$ cat src/rtl/pe_ctx_pkg.sv
// Shared definitions for the per-PE context sequencer: context word layout,
// the NOP word and the sequencer state encoding.
package pe_ctx_pkg;

  localparam int CTX_W  = 59;

  // Field widths
  localparam int IN_W   = 9;
  localparam int OUT_W  = 9;
  localparam int REG_W  = 6;
  localparam int ADDR_W = 6;
  localparam int BYP_W  = 4;

  // Field LSB positions inside the context word
  localparam int IN_LSB     = 50;
  localparam int OUT_LSB    = 41;
  localparam int REG1_LSB   = 35;
  localparam int REG2_LSB   = 29;
  localparam int PUTIN_LSB  = 23;
  localparam int PUTOUT_LSB = 17;
  localparam int SEND_LSB   = 11;
  localparam int P2F1_LSB   = 7;
  localparam int P2F2_LSB   = 3;
  localparam int WB_BIT     = 2;
  localparam int LD_BIT     = 1;
  localparam int LDW_BIT    = 0;

  typedef struct packed {
    logic [IN_W-1:0]   control_in;
    logic [OUT_W-1:0]  control_out;
    logic [REG_W-1:0]  control_reg_1;
    logic [REG_W-1:0]  control_reg_2;
    logic [ADDR_W-1:0] control_put_in;
    logic [ADDR_W-1:0] control_put_out;
    logic [ADDR_W-1:0] control_send;
    logic [BYP_W-1:0]  control_pe2fu_1;
    logic [BYP_W-1:0]  control_pe2fu_2;
    logic              write_back;
    logic              ld;
    logic              ld_write;
  } ctx_word_t;

  // ld=1 with both write enables low keeps the register file untouched.
  localparam ctx_word_t CTX_NOP = ctx_word_t'(CTX_W'(1) << LD_BIT);

  typedef enum logic [1:0] {
    IDLE,
    RUN,
    DONE
  } state_e;

endpackage

$ cat src/rtl/pe_ctx_mem.sv
// Context memory: synchronous write, registered read. The read register doubles
// as the sequencer's control-output register, so it loads NOP when told to.
module pe_ctx_mem
  import pe_ctx_pkg::*;
#(
  parameter int DEPTH = 16,
  parameter int AW    = 4
) (
  input  logic             CLK,
  input  logic             RST,
  input  logic             wr_en_i,
  input  logic [AW-1:0]    wr_addr_i,
  input  logic [CTX_W-1:0] wr_data_i,
  input  logic [AW-1:0]    rd_addr_i,
  input  logic             rd_nop_i,
  output logic [CTX_W-1:0] rd_data_o
);

  logic [CTX_W-1:0] mem_q [DEPTH];
  logic [CTX_W-1:0] rd_data_q;

  // NOTE: the array is deliberately not reset; contexts must survive RST and a
  // resettable array would force flops instead of a RAM macro.
  always_ff @(posedge CLK) begin
    if (wr_en_i) begin
      mem_q[wr_addr_i] <= wr_data_i;
    end
  end

  always_ff @(posedge CLK) begin
    if (RST || rd_nop_i) begin
      rd_data_q <= CTX_NOP;
    end else begin
      rd_data_q <= mem_q[rd_addr_i];
    end
  end

  assign rd_data_o = rd_data_q;

endmodule

$ cat src/rtl/pe_ctx_seq.sv
// Per-PE context sequencer: replays ctx_len contexts for iter_cnt iterations and
// drives the register stage control fields, emitting NOP whenever not running.
module pe_ctx_seq
  import pe_ctx_pkg::*;
#(
  parameter int CTX_DEPTH = 16,
  parameter int AW        = 4,
  parameter int IW        = 16
) (
  input  logic             CLK,
  input  logic             RST,
  input  logic             cfg_we,
  input  logic [AW-1:0]    cfg_addr,
  input  logic [CTX_W-1:0] cfg_data,
  input  logic             start,
  input  logic [AW:0]      ctx_len,
  input  logic [IW-1:0]    iter_cnt,
  input  logic             stall,
  output logic             busy,
  output logic             done,
  output logic [IW-1:0]    cur_iter,
  output logic [8:0]       control_in,
  output logic [8:0]       control_out,
  output logic [5:0]       control_reg_1,
  output logic [5:0]       control_reg_2,
  output logic [5:0]       control_put_in,
  output logic [5:0]       control_put_out,
  output logic [5:0]       control_send,
  output logic [3:0]       control_pe2fu_1,
  output logic [3:0]       control_pe2fu_2,
  output logic             write_back,
  output logic             ld,
  output logic             ld_write
);

  state_e        state_q, state_d;
  logic [AW-1:0] pc_q, pc_d;
  logic [IW-1:0] iter_q, iter_d;
  logic [AW:0]   len_q, len_d;
  logic [IW-1:0] iters_q, iters_d;
  logic          emit;
  logic          mem_we;
  logic [CTX_W-1:0] rd_word;

  // Next-state lookahead: pc_d is the address the memory reads at this edge, so
  // the context lands on the outputs in the same cycle pc takes its new value.
  always_comb begin
    state_d = state_q;
    pc_d    = pc_q;
    iter_d  = iter_q;
    len_d   = len_q;
    iters_d = iters_q;
    emit    = 1'b0;
    case (state_q)
      IDLE: begin
        if (start) begin
          if (ctx_len == '0 || iter_cnt == '0) begin
            state_d = DONE;
          end else begin
            len_d   = ctx_len;
            iters_d = iter_cnt;
            pc_d    = '0;
            iter_d  = '0;
            state_d = RUN;
            emit    = 1'b1;
          end
        end
      end
      RUN: begin
        if (!stall) begin
          if ({1'b0, pc_q} < len_q - (AW+1)'(1)) begin
            pc_d = pc_q + AW'(1);
            emit = 1'b1;
          end else if (iter_q < iters_q - IW'(1)) begin
            pc_d   = '0;
            iter_d = iter_q + IW'(1);
            emit   = 1'b1;
          end else begin
            state_d = DONE;
          end
        end
      end
      DONE:    state_d = IDLE;
      default: state_d = IDLE;
    endcase
  end

  always_ff @(posedge CLK) begin
    if (RST) begin
      state_q  <= IDLE;
      pc_q     <= '0;
      iter_q   <= '0;
      len_q    <= '0;
      iters_q  <= '0;
      busy     <= 1'b0;
      done     <= 1'b0;
      cur_iter <= '0;
    end else begin
      state_q  <= state_d;
      pc_q     <= pc_d;
      iter_q   <= iter_d;
      len_q    <= len_d;
      iters_q  <= iters_d;
      busy     <= (state_d == RUN);
      done     <= (state_d == DONE);
      cur_iter <= (state_d == RUN) ? iter_d : '0;
    end
  end

  assign mem_we = cfg_we && (state_q == IDLE) && !RST;

  pe_ctx_mem #(
    .DEPTH (CTX_DEPTH),
    .AW    (AW)
  ) u_mem (
    .CLK       (CLK),
    .RST       (RST),
    .wr_en_i   (mem_we),
    .wr_addr_i (cfg_addr),
    .wr_data_i (cfg_data),
    .rd_addr_i (pc_d),
    .rd_nop_i  (!emit),
    .rd_data_o (rd_word)
  );

  assign control_in      = rd_word[IN_LSB     +: IN_W];
  assign control_out     = rd_word[OUT_LSB    +: OUT_W];
  assign control_reg_1   = rd_word[REG1_LSB   +: REG_W];
  assign control_reg_2   = rd_word[REG2_LSB   +: REG_W];
  assign control_put_in  = rd_word[PUTIN_LSB  +: ADDR_W];
  assign control_put_out = rd_word[PUTOUT_LSB +: ADDR_W];
  assign control_send    = rd_word[SEND_LSB   +: ADDR_W];
  assign control_pe2fu_1 = rd_word[P2F1_LSB   +: BYP_W];
  assign control_pe2fu_2 = rd_word[P2F2_LSB   +: BYP_W];
  assign write_back      = rd_word[WB_BIT];
  assign ld              = rd_word[LD_BIT];
  assign ld_write        = rd_word[LDW_BIT];

endmodule

$ cat config.mk
export PLATFORM = asap7
export DESIGN_NAME = pe_ctx_seq
export DESIGN_NICKNAME = d
export VERILOG_FILES = /design/src/rtl/pe_ctx_pkg.sv /design/src/rtl/pe_ctx_mem.sv /design/src/rtl/pe_ctx_seq.sv
export SDC_FILE = /design/constraint.sdc
export NUM_CORES = 1
export LEC_CHECK = 0
export ABC_AREA = 1
export BUFFER_PORTS_ARGS = -buffer_cell BUFx2_ASAP7_75t_R
export CORE_UTILIZATION = 25
export CORNER = BC
export CTS_CLUSTER_SIZE = 24
export DETAILED_ROUTE_END_ITERATION = 8
export PLACE_DENSITY = 0.52
export SLEW_MARGIN = 30
export SYNTH_ARGS = -nofsm -noshare
export SYNTH_HDL_FRONTEND = slang
export SYNTH_SLANG_ARGS = --single-unit
$ cat constraint.sdc
# times in ps, capacitances in fF
create_clock -name CLK -period 600 [get_ports CLK]
set_input_delay 30 -clock CLK [delete_from_list [all_inputs] [get_ports CLK]]
set_output_delay 30 -clock CLK [all_outputs]
set_load 0.5 [all_outputs]
==> impl_results.md <==
- Synth Instances: 5787
- Level count of the clock H-tree: 2
- Setup CP Type: reg2reg
- Max-cap violation count: 0
- Max Freq: 1.91 GHz
- Status: finished, final reports clean
- Cell accounting for the most synthesized area: DFFHQNx1
- Setup Buffers After CTS: 0
- Clk Tree Root Cell: BUFx16f
- Post-synthesis average cell area: 0.129 µm²
- Pre-CTS setup slack: 107 ps
- Worst-path clk slew: 21 ps
- Routed WL per cell: 2.81 µm
- Largest net degree at the start of global routing: 63
- Total track usage: 0.0693
- Site row count: 202
- Layout cell share with drive strength beyond 1: 0.275
- Worst slew pin tran: 208 ps
- Leak Pwr: 530 nW
- Worst EP required: 664 ps
- PortBufs: 165
- Power Total: 8.04 mW
- Cell area power density: 9780 nW/µm²
- Crit-path cells: NAND2x2 -> NOR2x2 -> NAND2x2 -> NOR3x1 -> NOR2x1 -> INVx1 -> OAI21x1 -> NOR2x1 -> NAND2x1 -> INVx1 -> NAND2x1 -> AOI21x1 -> OAI21x1 -> NAND2x2 -> BUFx24 -> NAND2x1 -> AOI21x1 -> OAI21x1 -> NAND2x1 -> AOI21x1
- Reg-to-reg setup timing slack: 77 ps
- Final setup violation count: 0
- Ant. Diodes: 0
- CTS resizes: 0
- Tightest Hold Check Type: in2reg
- Die Y-Extent: 56.7 µm
- Vias in the first global route: 45100
- Skew final: 11.3 ps
- Slew HR: 0.351
- Vias: 49900
- Clock Path Buffers: 3
- Worst-Skew Late Latency: 82 ps
- Grt M4 use: 0.0103
- Vias per cell: 7.40
- M2 usage: 0.168
- Final worst-path cycle share: 0.872
- Setup crit end kind: register
- Post-route setup TNS: 0 ps
- Warnings, synthesis: 1
- Distinct cells, synth: 37
- Routed WL: 18900 µm
- Final Max Tran Viols: 0
- Most common cell in the netlist: NAND2x1
- Reg2reg end: u_mem.rd_data_o[19]
- Fin. Hold Viols: 0
- DP HPWL: 11900 µm
- CTS tree: built
- Initial Utilization: 0.251
- Worst setup path startpoint: iters_q[1]
- DIE WIDTH: 56.7 µm
- Main flop type after synthesis: DFFHQNx1
- Top cells by area, synth: DFFHQNx1 41%, NAND2x1 13%, AOI21x1 12%
- Mapped Area: 749 µm²
- Num ports: 166
- R2R depth: 20
- RSZ-0062 raised after global routing: false
- Top cell type's share of synthesized area: 0.413
- Drt pass-1 iters: 4
- Post-synthesis async set-or-reset flop share: 0
- Grt peak-use layer: M2
- Drc violations: 0
- Seq/Total Area, Yosys: 0.413
- Post-DP Area: 761 µm²
- Worst vdd ir: 0.00378 V
- Hold Buf Count CTS: 378
- CP max stage delay: 51 ps
- RR Startpoint: iters_q[1]
- Crit path max fanout: 48
- CTS Buf Count: 56
- Non-Filler Cell Area, Final: 822 µm²
- Net count after synthesis: 5876
- Core area: 2980 µm²
- Final #Nets: 6173
- Setup ws final: 76.7 ps
- Most used cell, CP: NAND2x1
- RePlAce Congestion: 0.540
- Global-route wire length before repair: 27700 µm
- Die area: 3220 µm²
- Crit start category: register
- Total gr overflow: 0
- End point of the critical path: u_mem.rd_data_o[19]
- Area grow syn2layout: 9.73%
- CP arrival: 588 ps
- #FFs+latches synth: 1062
- First-iteration detailed-routing DRC count: 684
- M3 usage in global routing: 0.147
- Crit path time final: 523 ps
- Crit path max-delay cell type: DFFHQNx1
- Antenna Violating Nets Remaining: 0
- # clock sinks: 1062
- List of most frequent post-synthesis cells: 1126 x NAND2x1, 1062 x DFFHQNx1, 791 x AOI21x1
==> critical path: cells and delay by family (launching register included) <==
kind | cells | cell delay [ps]
simple gates | 11 | 238
compound gates | 6 | 84
buf+inv | 3 | 67
flops | 1 | 51
==> state kept, by name, indices dropped and copies added, names as in the netlist <==
name,count
cur_iter,16
done,1
iter_q,16
iters_q,16
len_q,5
pc_q,4
state_q,1
u_mem.mem_q,944
u_mem.rd_data_o,59
==> routing by layer <==
metal  up-vias  wire, µm
M3        1620      9460
M5           0       326
M4         218       871
M1       19400         -
M2       28600      8250
M6           0         0
M7           -         0
==> area by class of cell <==
| cell class | count | area, µm² |
|---|---|---|
| Clock buffer | 90 | 30.2 |
| Clock inverter | 15 | 2.52 |
| Fill cell | 13100 | 2160 |
| Inverter | 391 | 17.2 |
| Multi-Input combinational cell | 3862 | 385 |
| Sequential cell | 1062 | 310 |
| Tap cell | 608 | 17.7 |
| Timing Repair Buffer | 711 | 59.4 |
==> through the flow <==
step                       util  cells  hold slack [ps]
after floorplan               -   5787             26.4
after global placement    0.255   6252             40.2
after detailed placement  0.255   6254             40.6
after CTS                 0.275   6737            0.103
after global routing      0.275   6739            0.868
final                     0.275   6739             9.48
==> power by group <==
group | total [mW] | switching, mW | internal (mW)
clock network | 2.54 | 1.02 | 1.52
registers | 3.83 | 0.369 | 3.46
logic | 1.67 | 0.777 | 0.891
==> cells in the final DEF, fill, tap and decap left out, types with 16 or more instances in the layout <==
master    instances
NAND2x1        1112
DFFHQNx1       1062
AOI21x1         791
OA21x2          731
BUFx2           552
NOR2x1          394
INVx1           387
AO21x1          375
OAI21x1         268
BUFx3           102
AND2x2           74
BUFx6f           60
BUFx24           56
NAND2x2          19
XOR2x2           16
==> worst min-delay path by stage <==
| stage | start | endpoint | slack (ps) | cells past startpoint |
|---|---|---|---|---|
| detailed placement | iters_q[6] | iters_q[6] | 41 | 1 |
| finish | cfg_addr[2] | u_mem.mem_q[12][13] | 9 | 4 |
| floorplan | RST | iter_q[10] | 26 | 1 |
| global placement | iters_q[6] | iters_q[6] | 40 | 1 |
| CTS | cfg_data[7] | u_mem.mem_q[12][7] | 0.1 | 5 |
| global route | cfg_addr[2] | u_mem.mem_q[12][18] | 0.9 | 4 |
==> kinds of logic (layout without fill, tap and decap cells) <==
kind of cell / after synthesis / after routing / share of synthesized area
compound gates: 2184 / 2184 / 0.312
xor+xnor: 17 / 17 / 0.00366
fa+ha+maj: 2 / 2 / 0.000350
buf+inv: 863 / 1207 / 0.0736
flops: 1062 / 1062 / 0.413
simple gates: 1659 / 1659 / 0.197
Power figures use the tool's default switching activity.
